## src/rtl/rpn_stack_exec_if.sv

```systemverilog
// rtl/rpn_stack_exec_if.sv - command, stack RAM and status bundle for the RPN stack executor
interface rpn_stack_exec_if #(
    parameter int DATA_W = 8,
    parameter int ADDR_W = 8
);
    logic              cmd_valid;
    logic              cmd_ready;
    logic [2:0]        cmd_op;
    logic [DATA_W-1:0] cmd_data;

    logic [ADDR_W-1:0] ram_addr;
    logic [DATA_W-1:0] ram_wdata;
    logic              ram_we;
    logic [DATA_W-1:0] ram_rdata;

    logic              done;
    logic [1:0]        err;
    logic [ADDR_W:0]   sp;
    logic [DATA_W-1:0] top;
    logic              top_valid;

    // front end / RAM / display side
    modport master (
        output cmd_valid, cmd_op, cmd_data, ram_rdata,
        input  cmd_ready, ram_addr, ram_wdata, ram_we,
        input  done, err, sp, top, top_valid
    );

    // executor side
    modport slave (
        input  cmd_valid, cmd_op, cmd_data, ram_rdata,
        output cmd_ready, ram_addr, ram_wdata, ram_we,
        output done, err, sp, top, top_valid
    );
endinterface

```

## src/rtl/rpn_stack_exec.sv

```systemverilog
// rtl/rpn_stack_exec.sv - RPN stack controller and execute unit driving a sync-read stack RAM
module rpn_stack_exec #(
    parameter int DATA_W = 8,
    parameter int ADDR_W = 8,
    parameter int DEPTH  = 256
) (
    input  logic             CLOCK_50,
    input  logic             RESET,
    rpn_stack_exec_if.slave  bus
);
    localparam logic [2:0] S_IDLE    = 3'd0;
    localparam logic [2:0] S_PUSH_WR = 3'd1;
    localparam logic [2:0] S_RD_A    = 3'd2;
    localparam logic [2:0] S_RD_B    = 3'd3;
    localparam logic [2:0] S_LATCH_B = 3'd4;
    localparam logic [2:0] S_OP_WR   = 3'd5;
    localparam logic [2:0] S_DONE    = 3'd6;

    localparam logic [2:0] OP_PUSH = 3'b000;
    localparam logic [2:0] OP_ADD  = 3'b001;
    localparam logic [2:0] OP_SUB  = 3'b010;
    localparam logic [2:0] OP_MUL  = 3'b011;
    localparam logic [2:0] OP_DROP = 3'b100;

    localparam logic [1:0] ERR_OK    = 2'b00;
    localparam logic [1:0] ERR_UNDER = 2'b01;
    localparam logic [1:0] ERR_OVER  = 2'b10;
    localparam logic [1:0] ERR_ILL   = 2'b11;

    localparam logic [ADDR_W:0] SP_FULL = (ADDR_W+1)'(DEPTH);
    localparam logic [ADDR_W:0] SP_ONE  = (ADDR_W+1)'(1);
    localparam logic [ADDR_W:0] SP_TWO  = (ADDR_W+1)'(2);

    logic [2:0]        state;
    logic [ADDR_W:0]   sp_q;
    logic [DATA_W-1:0] top_q;
    logic [DATA_W-1:0] a_q;
    logic [DATA_W-1:0] b_q;
    logic [DATA_W-1:0] pdata_q;
    logic [2:0]        op_q;
    logic [1:0]        err_q;

    logic              accept;
    logic [ADDR_W-1:0] sp_lo;
    logic [ADDR_W-1:0] addr_m1;
    logic [ADDR_W-1:0] addr_m2;
    logic [DATA_W-1:0] result;

    assign accept  = (state == S_IDLE) && bus.cmd_valid;
    assign sp_lo   = sp_q[ADDR_W-1:0];
    assign addr_m1 = sp_lo - ADDR_W'(1);
    assign addr_m2 = sp_lo - ADDR_W'(2);

    // B is the deeper operand, so "b a -" subtracts top-of-stack from the one below
    always_comb begin
        result = '0;
        case (op_q)
            OP_ADD:  result = b_q + a_q;
            OP_SUB:  result = b_q - a_q;
            OP_MUL:  result = b_q * a_q;
            default: result = '0;
        endcase
    end

    // RAM port decoded from state so reset drops the write strobe at once
    always_comb begin
        bus.ram_addr  = '0;
        bus.ram_wdata = '0;
        bus.ram_we    = 1'b0;
        case (state)
            S_PUSH_WR: begin
                bus.ram_addr  = sp_lo;
                bus.ram_wdata = pdata_q;
                bus.ram_we    = 1'b1;
            end
            S_RD_A:  bus.ram_addr = addr_m1;
            S_RD_B:  bus.ram_addr = addr_m2;
            S_OP_WR: begin
                bus.ram_addr  = addr_m2;
                bus.ram_wdata = result;
                bus.ram_we    = 1'b1;
            end
            default: ;
        endcase
    end

    always_ff @(posedge CLOCK_50 or posedge RESET) begin
        if (RESET) begin
            state   <= S_IDLE;
            sp_q    <= '0;
            top_q   <= '0;
            a_q     <= '0;
            b_q     <= '0;
            pdata_q <= '0;
            op_q    <= OP_PUSH;
            err_q   <= ERR_OK;
        end else begin
            case (state)
                S_IDLE: begin
                    if (accept) begin
                        op_q    <= bus.cmd_op;
                        pdata_q <= bus.cmd_data;
                        err_q   <= ERR_OK;
                        case (bus.cmd_op)
                            OP_PUSH: begin
                                if (sp_q < SP_FULL) begin
                                    state <= S_PUSH_WR;
                                end else begin
                                    err_q <= ERR_OVER;
                                    state <= S_DONE;
                                end
                            end
                            OP_ADD, OP_SUB, OP_MUL: begin
                                if (sp_q >= SP_TWO) begin
                                    state <= S_RD_A;
                                end else begin
                                    err_q <= ERR_UNDER;
                                    state <= S_DONE;
                                end
                            end
                            OP_DROP: begin
                                // with one entry there is nothing below to fetch
                                if (sp_q >= SP_TWO) begin
                                    state <= S_RD_B;
                                end else if (sp_q == SP_ONE) begin
                                    state <= S_LATCH_B;
                                end else begin
                                    err_q <= ERR_UNDER;
                                    state <= S_DONE;
                                end
                            end
                            default: begin
                                err_q <= ERR_ILL;
                                state <= S_DONE;
                            end
                        endcase
                    end
                end
                S_PUSH_WR: begin
                    sp_q  <= sp_q + SP_ONE;
                    top_q <= pdata_q;
                    state <= S_DONE;
                end
                S_RD_A: state <= S_RD_B;
                S_RD_B: begin
                    a_q   <= bus.ram_rdata;
                    state <= S_LATCH_B;
                end
                S_LATCH_B: begin
                    b_q   <= bus.ram_rdata;
                    state <= (op_q == OP_DROP) ? S_DONE : S_OP_WR;
                end
                S_OP_WR: begin
                    sp_q  <= sp_q - SP_ONE;
                    top_q <= result;
                    state <= S_DONE;
                end
                S_DONE: begin
                    if (op_q == OP_DROP && err_q == ERR_OK) begin
                        sp_q  <= sp_q - SP_ONE;
                        top_q <= (sp_q == SP_ONE) ? '0 : b_q;
                    end
                    state <= S_IDLE;
                end
                default: state <= S_IDLE;
            endcase
        end
    end

    assign bus.cmd_ready = (state == S_IDLE);
    assign bus.done      = (state == S_DONE);
    assign bus.err       = err_q;
    assign bus.sp        = sp_q;
    assign bus.top       = top_q;
    assign bus.top_valid = (sp_q != '0);
endmodule

```

## src/flat_wrapper.sv

```systemverilog
// flat-port wrapper written by rule: the top's interface ports become plain ports
module rpn_stack_exec_flat 
#(
    parameter int DATA_W = 8,
    parameter int ADDR_W = 8,
    parameter int DEPTH  = 256
)
  (CLOCK_50, RESET, bus_cmd_valid, bus_cmd_op, bus_cmd_data, bus_ram_rdata, bus_cmd_ready, bus_ram_addr, bus_ram_wdata, bus_ram_we, bus_done, bus_err, bus_sp, bus_top, bus_top_valid);
  rpn_stack_exec_if #(.DATA_W(DATA_W), .ADDR_W(ADDR_W)) bus_i ();
  input  logic CLOCK_50;
  input  logic RESET;
  input wire logic [$bits(bus_i.cmd_valid)-1:0] bus_cmd_valid;
  input wire logic [$bits(bus_i.cmd_op)-1:0] bus_cmd_op;
  input wire logic [$bits(bus_i.cmd_data)-1:0] bus_cmd_data;
  input wire logic [$bits(bus_i.ram_rdata)-1:0] bus_ram_rdata;
  output wire logic [$bits(bus_i.cmd_ready)-1:0] bus_cmd_ready;
  output wire logic [$bits(bus_i.ram_addr)-1:0] bus_ram_addr;
  output wire logic [$bits(bus_i.ram_wdata)-1:0] bus_ram_wdata;
  output wire logic [$bits(bus_i.ram_we)-1:0] bus_ram_we;
  output wire logic [$bits(bus_i.done)-1:0] bus_done;
  output wire logic [$bits(bus_i.err)-1:0] bus_err;
  output wire logic [$bits(bus_i.sp)-1:0] bus_sp;
  output wire logic [$bits(bus_i.top)-1:0] bus_top;
  output wire logic [$bits(bus_i.top_valid)-1:0] bus_top_valid;
  assign bus_i.cmd_valid = bus_cmd_valid;
  assign bus_i.cmd_op = bus_cmd_op;
  assign bus_i.cmd_data = bus_cmd_data;
  assign bus_i.ram_rdata = bus_ram_rdata;
  assign bus_cmd_ready = bus_i.cmd_ready;
  assign bus_ram_addr = bus_i.ram_addr;
  assign bus_ram_wdata = bus_i.ram_wdata;
  assign bus_ram_we = bus_i.ram_we;
  assign bus_done = bus_i.done;
  assign bus_err = bus_i.err;
  assign bus_sp = bus_i.sp;
  assign bus_top = bus_i.top;
  assign bus_top_valid = bus_i.top_valid;
  rpn_stack_exec #(.DATA_W(DATA_W), .ADDR_W(ADDR_W), .DEPTH(DEPTH)) u_core (.CLOCK_50(CLOCK_50), .RESET(RESET), .bus(bus_i));
endmodule
```

## config.mk

```make
export PLATFORM = ihp-sg13g2
export DESIGN_NAME = rpn_stack_exec_flat
export DESIGN_NICKNAME = d
export VERILOG_FILES = /design/src/rtl/rpn_stack_exec_if.sv /design/src/rtl/rpn_stack_exec.sv /design/src/flat_wrapper.sv
export SDC_FILE = /design/constraint.sdc
export NUM_CORES = 1
export LEC_CHECK = 0
export BUFFER_PORTS_ARGS = -buffer_cell sg13g2_buf_2
export CAP_MARGIN = 0
export CORE_MARGIN = 20
export CORE_UTILIZATION = 60
export CTS_CLUSTER_SIZE = 5
export DETAILED_ROUTE_END_ITERATION = 10
export PLACE_DENSITY_LB_ADDON = 0.1
export SYNTH_ARGS = -nofsm -noshare
export SYNTH_HDL_FRONTEND = slang
export SYNTH_SLANG_ARGS = --single-unit
```

## constraint.sdc

```tcl
create_clock -name CLOCK_50 -period 2.5 [get_ports CLOCK_50]
set_input_delay 0.125 -clock CLOCK_50 [delete_from_list [all_inputs] [get_ports CLOCK_50]]
set_output_delay 0.125 -clock CLOCK_50 [all_outputs]
set_load 0.005 [all_outputs]
```

==> metrics, run 1 <==
ys flop type dfrbpq_1; Final Hold Fails 0; Storage cell area 0.00241 mm^2; WHS 0.0745 ns; Clk Latency, worst-skew pair 0.24 ns; grt ovf 0; Min-Delay Path Class in -> reg; worst clock skew 0.00993 ns; Worst EP arrival 2.32 ns; DR pass1 iterations 4; sequential-to-total area share from yosys stat 29.1%; Synth cell types 33; Critical R2R Capture u_core.bus.top[5]; Mean Syn Cell Area 13.5 um^2; Critical Path End Type output pin; Routed Antenna Nets 0; io pins 61; most frequent cells in the layout buf_1 (77), nand2_1 (74), buf_2 (73); drt first-iter violations 300; drt via density 6.38; Multi-input gate area 0.00519 mm^2; ant diodes 0; FF-to-FF path depth 16; Die H 157 um; cell taking the most area after synthesis dfrbpq_1; largest net degree at the start of global routing 9; initial cell density of the core 62.2%; n_taps 0; CP Max Fanout 6; Clock Tree Root buf_4; CP startpoint kind flip-flop; Die Width 157 um; Port Buf Inserts 60; Routed WL per cell 25.2 um; DRC 0; fin crit period 2.45 ns; filler cell count 712; CTS tree done; final-stage net count 747; H-tree Lvls 3; max-fanout violation count 0; CTS Hold Bufs 0; Mapped Area 0.00826 mm^2; drt total wl 18.4 mm; max-cap viol count 0; Synthesized Nets 635; first-pass GRT wire length 28.2 mm; Core Util, Final 68.7%; routed via count 4659; Max transition margin 82.9%; R2R setup slack 0.32 ns; share of layout cells above drive strength 1 14.9%; synth-to-layout area growth 10.5%; Placer Congestion 0.505; Clock transition at path regs 0.06 ns; antenna violations before repair 0; Critical Path Start u_core.a_q[3]; Clock Sinks 49; Critical Path RT 2.38 ns; status completed; Seq cells post-synth 49; vias in the first global route 4417; Detail Placement HPWL 14.1 mm; endpoints failing setup 0; placed cells 675; Cells after Synth 613; worst slew pin tran 0.429 ns; WS Path Type reg -> out; Post-Layout Cell Count 730; Highest Clock Rate 409 MHz; crit share post-route 97.8%; setup TNS 0 ns; core area 0.0133 mm^2; main area contributors after synthesis dfrbpq_1 (29%), xnor2_1 (9.5%), nand2_1 (6.7%), mux2_1 (6.4%), o21ai_1 (6.2%); Num CTS Buffers 9; Slew Viols, Final 0; crit path capture bus_ram_wdata[6]; YS warnings 1; clk buf depth 2; most common cell after layout, fill and taps aside buf_1; Row Count 30; r2r startpoint u_core.a_q[3]; Yosys top cell area share 29.1%; die footprint 0.0248 mm^2; Tot GR Track Use 9.92%
-- cell families after synthesis --
logic type / synth area share [%]
xor gates and xnor gates: 13.2
AOI/OAI and AO/OA: 16.7
and+or+nand+nor: 25.7
DFF: 29.1
buffers and inverters: 9.01
muxes: 6.37
-- Yosys cell counts (12+ instances only) --
library cell,instances
a22oi_1,19
nand4_1,12
xnor2_1,54
nand2b_1,14
nor2_1,58
nand3_1,20
nand2_1,76
inv_1,22
o21ai_1,56
a21oi_1,36
xor2_1,21
nor2b_1,21
dfrbpq_1,49
a221oi_1,16
buf_1,31
mux2_1,29
-- layout make-up --
class                      instances  area share [%]
clock buffer                       9            1.43
clock inverter                     7           0.417
inverter                          23            1.39
multi-input combinational        491            56.8
sequential                        49            26.4
timing repair buffer             151            13.5
-- sequential cells by signal (all words and copies together), names as in the netlist --
register and cells:
u_core.bus.err 2, u_core.a_q 8, u_core.state 3, u_core.b_q 8, u_core.pdata_q 8, u_core.bus.top 8, u_core.bus.sp 9, u_core.op_q 3
-- routing by layer --
| layer | track usage (%) | part of all wire, % | wire length [um] | up-vias |
|---|---|---|---|---|
| Metal5 | 0 | 0 | 0 | - |
| Metal4 | 0.506 | 5.2 | 947 | 0 |
| Metal3 | 15.6 | 44 | 8080 | 167 |
| Metal2 | 24.7 | 51 | 9330 | 2137 |
| Metal1 | - | - | - | 2355 |
-- how the worst min path moves through the flow --
stage,from,to,slack (ns),cells after the start
floorplan,bus_cmd_valid,u_core.state[0],0.23,2
global placement,u_core.bus.err[1],u_core.bus.err[1],0.29,2
detailed placement,u_core.bus.err[0],u_core.bus.err[0],0.29,2
CTS,bus_cmd_data[7],u_core.pdata_q[7],0.06,2
global route,bus_cmd_data[7],u_core.pdata_q[7],0.04,2
finish,bus_cmd_data[5],u_core.pdata_q[5],0.07,2
-- critical path, cell delays in order (launching register included) --
cell	delay (ns)
dfrbpq_2	0.22
buf_2	0.11
nand2_1	0.07
xor2_1	0.13
xnor2_1	0.23
a21oi_2	0.13
a221oi_1	0.18
xnor2_1	0.18
buf_1	0.12
nand2_1	0.07
xnor2_1	0.12
xor2_1	0.15
a22oi_1	0.08
nand2b_1	0.13
nand2_1	0.07
buf_2	0.09
-- what timing repair did --
item	4_1_cts	5_1_grt
endpoints found under the setup margin	2	4
pin swaps	3	27
gates resized for setup	5	23
setup buffers	3	36
-- metrics by stage --
step / setup slack [ns] / area (um^2)
after floorplan: 0.654 / 8260
after global placement: 0.300 / 8560
after detailed placement: 0.104 / 8560
after CTS: 0.00455 / 8790
after global routing: -0.0641 / 9130
final: 0.0538 / 9130
Power of run 1 is left out: the tool's default activity adds up to more than one toggle a clock period on the data nets, which glitch-free logic cannot reach.
==> run 2, diff against run 1 <==
Settings changed: CORE_MARGIN 20 to unset.
Clock period 2.5 ns to 2.6 ns, I/O delays scaled along.
==> run 2 against run 1 <==
Compared with the run above:
- via count is 1.5% lower
- first-iteration DRC count is 40% higher
- sequential cell count did not move
- wire length decreased by 3.4%
- core utilization down 1.5 points
- critical path depth rose by 1
- final cell count down 3.3%
- largest cell class unchanged
==> metrics, run 2 (synthesis results as in run 1) <==
Highest Clock Rate 400 MHz; setup TNS 0 ns (unchanged); worst slew pin tran 0.419 ns (-0.0102 ns); drt total wl 17.7 mm (-3.4%); die footprint 0.0232 mm^2 (-6.3%); Critical R2R Capture u_core.bus.top[4]; largest net degree at the start of global routing 9 (unchanged); routed via count 4589 (-1.5%); Clock transition at path regs 0.06 ns (about the same); Detail Placement HPWL 13.7 mm (-2.9%); grt ovf 0 (unchanged); drt first-iter violations 419 (+40%); final-stage net count 723 (-3.2%); io pins 61 (unchanged); Critical Path End Type output pin; worst slack at placement 0.282 ns (+0.178 ns); WHS 0.0758 ns (+0.00132 ns); Min-Delay Path Depth 2 (unchanged); drt via density 6.50 (+1.8%); Die Width 152 um (-3.2%); vias in the first global route 4427 (+0.23%); final worst slack 0.101 ns (+0.0477 ns); FF-to-FF path depth 14 (-2); Hold Startpoint bus_ram_rdata[7]; max-fanout violation count 0 (unchanged); Worst Hold End u_core.b_q[7]; Placer Congestion 0.511 (+1.1%); R2R setup slack 0.45 ns (+0.13 ns); Min-Delay Path Class in -> reg; most common cell after layout, fill and taps aside nand2_1; CP startpoint kind flip-flop; WS Path Type reg -> out; DRC 0 (unchanged); max-cap viol count 0 (unchanged); Die H 152 um (-3.2%); placed inst area 0.00856 mm^2 (about the same); Max transition margin 83.3% (+0.41 points); Num CTS Buffers 9 (unchanged); endpoints failing setup 0 (unchanged); share of layout cells above drive strength 1 13.9% (-1.1 points); Critical Path RT 2.47 ns (+0.09 ns); Routed WL per cell 25.1 um (-0.11%); Port Buf Inserts 60 (unchanged); initial cell density of the core 62.4% (+0.26 points); most frequent cells in the layout nand2_1 (76), buf_2 (72), nor2_1 (58); fin crit period 2.50 ns; worst clock skew 0.0104 ns (+0.000510 ns); clk buf depth 2 (unchanged); synth-to-layout area growth 7.75%; Largest register FFs 9 (unchanged); H-tree Lvls 3 (unchanged); DR pass1 iterations 5 (+1); Final Hold Fails 0 (unchanged); CP Max Fanout 8 (+2); crit share post-route 96.1%; n_taps 0 (unchanged); design area 0.00890 mm^2 (-2.5%); Clock Sinks 49 (unchanged); Slew Viols, Final 0 (unchanged); filler cell count 694 (-2.5%); status completed; Worst EP arrival 2.37 ns (+0.05 ns); core area 0.0132 mm^2 (-0.41%); Row Count 30 (unchanged); Clk Latency, worst-skew pair 0.24 ns (about the same); Tot GR Track Use 10.3% (+0.34 points); first-pass GRT wire length 28.4 mm (+0.87%); Clock Tree Root buf_4; antenna violations before repair 0 (unchanged); ant diodes 0 (unchanged); CTS tree done; Routed Antenna Nets 0 (unchanged); r2r startpoint u_core.b_q[0]
==> run 2: cell types whose count changed in the layout (fill, tap and decap cells not counted), moves of 2 or more <==
| cell | previous run | this run |
|---|---|---|
| buf_1 | 77 | 55 |
| dfrbpq_1 | 43 | 46 |
| dfrbpq_2 | 6 | 3 |
| nand2_1 | 74 | 76 |
| nand2_2 | 5 | 3 |
| nor3_1 | 8 | 11 |
| nor3_2 | 3 | 0 |
==> run 2: worst max-delay path: stages, from the launching register on <==
cell and delay, ns:
dfrbpq_1 0.22, buf_1 0.15, buf_1 0.17, nor2b_1 0.12, nor4_1 0.07, o21ai_1 0.10, nand4_1 0.18, nor4_2 0.24
buf_1 0.13, nor2_1 0.04, nor4_1 0.14, xnor2_1 0.13, nand2_1 0.07, o21ai_1 0.08, a21oi_2 0.09, nor2_1 0.07
buf_2 0.10
==> run 2: worst max path at each step <==
| stage | startpoint | to | depth (start not counted) |
|---|---|---|---|
| after CTS | u_core.op_q[1] | bus_ram_wdata[6] | 13 |
| after global routing | u_core.b_q[0] | bus_ram_wdata[7] | 16 |
| after floorplan | u_core.b_q[1] | bus_ram_wdata[7] | 13 |
| after detailed placement | u_core.op_q[1] | bus_ram_wdata[6] | 13 |
| after global placement | u_core.op_q[1] | bus_ram_wdata[7] | 13 |
| final | u_core.b_q[1] | bus_ram_wdata[7] | 16 |
==> run 2: routing by layer <==
| layer | wire, um | vias to the layer above | part of all wire, % | track usage, % |
|---|---|---|---|---|
| Metal5 | 0 | - | 0 | 0 |
| Metal4 | 997 | 0 | 5.6 | 0.587 |
| Metal3 | 7640 | 195 | 43 | 15.9 |
| Metal2 | 9100 | 2088 | 51 | 25.9 |
| Metal1 | - | 2306 | - | - |
==> run 2: area by class of cell <==
type	instances	area, um^2	share of cell area, %
clock buffer	9	131	1.47
clock inverter	7	38.1	0.428
inverter	23	127	1.43
multi-input combinational	491	5150	57.8
sequential	49	2410	27.0
timing repair buffer	127	1050	11.8
==> run 2: stage by stage <==
stage | std cells | util (%)
2_1_floorplan | 613 | -
3_3_place_gp | 674 | 64.7
3_5_place_dp | 674 | 64.7
4_1_cts | 690 | 66.0
5_1_grt | 706 | 67.3
6_report | 706 | 67.3
==> run 2: timing repair <==
action | CTS | global route
setup buffers | 0 | 16
hold buffers | 0 | 0
gates resized for setup | 0 | 15
endpoints found under the setup margin | 0 | 3
Power of run 2 is left out for the same reason.
==> run 3, diff against run 2 <==
Settings changed: HOLD_SLACK_MARGIN set to 0.15.
==> run 3 against run 2 <==
Compared with the run above:
- final cell count increased by 2.8%
- register-to-register slack about the same
- cell area increased by 3.7%
- clock skew increased by 0.00055 ns
- die area unchanged
- core utilization increased by 2.5 points
- largest cell class unchanged
- clock-buffer cell count unchanged
- hold slack improved by 0.19 ns
- via count increased by 2.7%
- sequential cell count unchanged
- global-route usage increased by 0.17 points
- critical path type unchanged
- non-clock buffer count increased by 20
==> metrics, run 3 (synthesis results as in run 1) <==
Metal2 Use GR 26.7% (+0.80 points); Num CTS Buffers 9 (unchanged); most common cell after layout, fill and taps aside nand2_1; CP startpoint kind flip-flop; Clock transition at path regs 0.06 ns (about the same); Detail Placement HPWL 13.7 mm (unchanged); core area 0.0132 mm^2 (unchanged); antenna violations before repair 0 (unchanged); max-cap viol count 0 (unchanged); max-fanout violation count 0 (unchanged); drt first-iter violations 424 (+1.2%); CP max stage cell nor4_2; DR pass1 iterations 4 (-1); Critical Path End Type output pin; crit share post-route 95.2% (-0.90 points); status completed; initial cell density of the core 62.4% (unchanged); synth-to-layout area growth 11.7%; Tot GR Track Use 10.4% (+0.17 points); most used routing layer in global routing Metal2; Core Util, Final 69.8% (+2.5 points); worst slew pin tran 0.440 ns (+0.0215 ns); H-tree Lvls 3 (unchanged); Largest register FFs 9 (unchanged); final-stage net count 743 (+2.8%); largest net degree at the start of global routing 9 (unchanged); CP Max Fanout 8 (unchanged); placed inst area 0.00856 mm^2 (unchanged); drt via density 6.49 (-0.17%); Crit path buffers/inverters 4 (unchanged); Max transition margin 82.5% (-0.86 points); CP most frequent cell buf_1; clk buf depth 2 (unchanged); ant diodes 0 (unchanged); WS Path Type reg -> out; Die Width 152 um (unchanged); share of layout cells above drive strength 1 13.5% (-0.38 points); Port Buf Inserts 60 (unchanged); DRC 0 (unchanged); critical path depth 16 (unchanged); Min-Delay Path Class in -> async; Routed WL per cell 24.8 um (-1.2%); n_taps 0 (unchanged); Clock Sinks 49 (unchanged); CTS tree done; Row Count 30 (unchanged); GR Util Metal4 0.509% (-0.078 points); Die H 152 um (unchanged); crit-path cells buf_1 > buf_1 > nor2b_1 > nor4_1 > o21ai_1 > nand4_1 > nor4_2 > buf_1 > nor2_1 > nor4_1 > xnor2_1 > nand2_1 > o21ai_1 > a21oi_2 > nor2_1 > buf_2; fin crit period 2.48 ns (-0.0234 ns); CP delay by family, top simple AND/OR/NAND/NOR gates; first-pass GRT wire length 28.9 mm (+1.7%); drt total wl 18.0 mm (+1.6%); filler cell count 670 (-3.5%); worst clock skew 0.0110 ns (+0.000547 ns); Highest Clock Rate 404 MHz (+0.95%); Placer Congestion 0.511 (unchanged); Worst EP arrival 2.35 ns (-0.02 ns); Metal3 Use GR 15.9% (+0.059 points); Slew Viols, Final 0 (unchanged); grt ovf 0 (unchanged); Critical Path RT 2.47 ns (about the same); FF-to-FF path depth 14 (unchanged); die footprint 0.0232 mm^2 (unchanged); vias in the first global route 4501 (+1.7%); routed via count 4711 (+2.7%); Clk Latency, worst-skew pair 0.24 ns (about the same); most frequent cells in the layout nand2_1 (76), buf_2 (72), nor2_1 (58); Routed Antenna Nets 0 (unchanged); io pins 61 (unchanged); CP peak stage delay 0.23 ns (about the same); endpoints failing setup 0 (unchanged); Final Hold Fails 0 (unchanged); design area 0.00923 mm^2 (+3.7%); Clock Tree Root buf_4
run 3: changes by cell type in the layout (fill, tap and decap cells not counted):
| cell | change |
|---|---|
| dlygate4sd3_1 | +20 |
run 3: per-stage QoR:
stage | setup TNS [ns] | hold WS [ns] | worst slack [ns] | cells
after floorplan | 0 | 0.231 | 0.749 | 613
after global placement | 0 | 0.288 | 0.396 | 674
after detailed placement | 0 | 0.293 | 0.282 | 674
after CTS | 0 | 0.272 | 0.00558 | 710
after global routing | -0.0490 | 0.280 | -0.0490 | 726
final | 0 | 0.267 | 0.125 | 726
run 3: metal layers:
metal,wire length [um],vias to the layer above
Metal2,9230,2160
Metal5,0,-
Metal4,1030,0
Metal1,-,2343
Metal3,7760,208
run 3: worst paths after layout:
path / start / endpoint / slack, ns
worst max register to register: u_core.b_q[0] / u_core.bus.top[4] / 0.44
worst min-delay path: RESET / u_core.b_q[7] / 0.27
min in group CLOCK_50: u_core.bus.err[1] / u_core.bus.err[1] / 0.31
worst max-delay path: u_core.b_q[1] / bus_ram_wdata[7] / 0.12
max in group asynchronous: RESET / u_core.b_q[1] / 1.79
worst min register to register: u_core.bus.err[1] / u_core.bus.err[1] / 0.31
run 3: final cells by class:
type                       instances  area (um^2)  area share [%]
sequential                        49         2410            26.1
clock inverter                     7         38.1           0.413
multi-input combinational        491         5150            55.8
inverter                          23          127            1.38
clock buffer                       9          131            1.42
timing repair buffer             147         1380            14.9
run 3: timing repair:
action                                  CTS  global route
setup buffers                             0            16
hold buffers                             20             0
endpoints found under the setup margin    0             3
hold endpoints to repair                 30             0
gates resized for setup                   0            15
Power of run 3 is left out for the same reason.
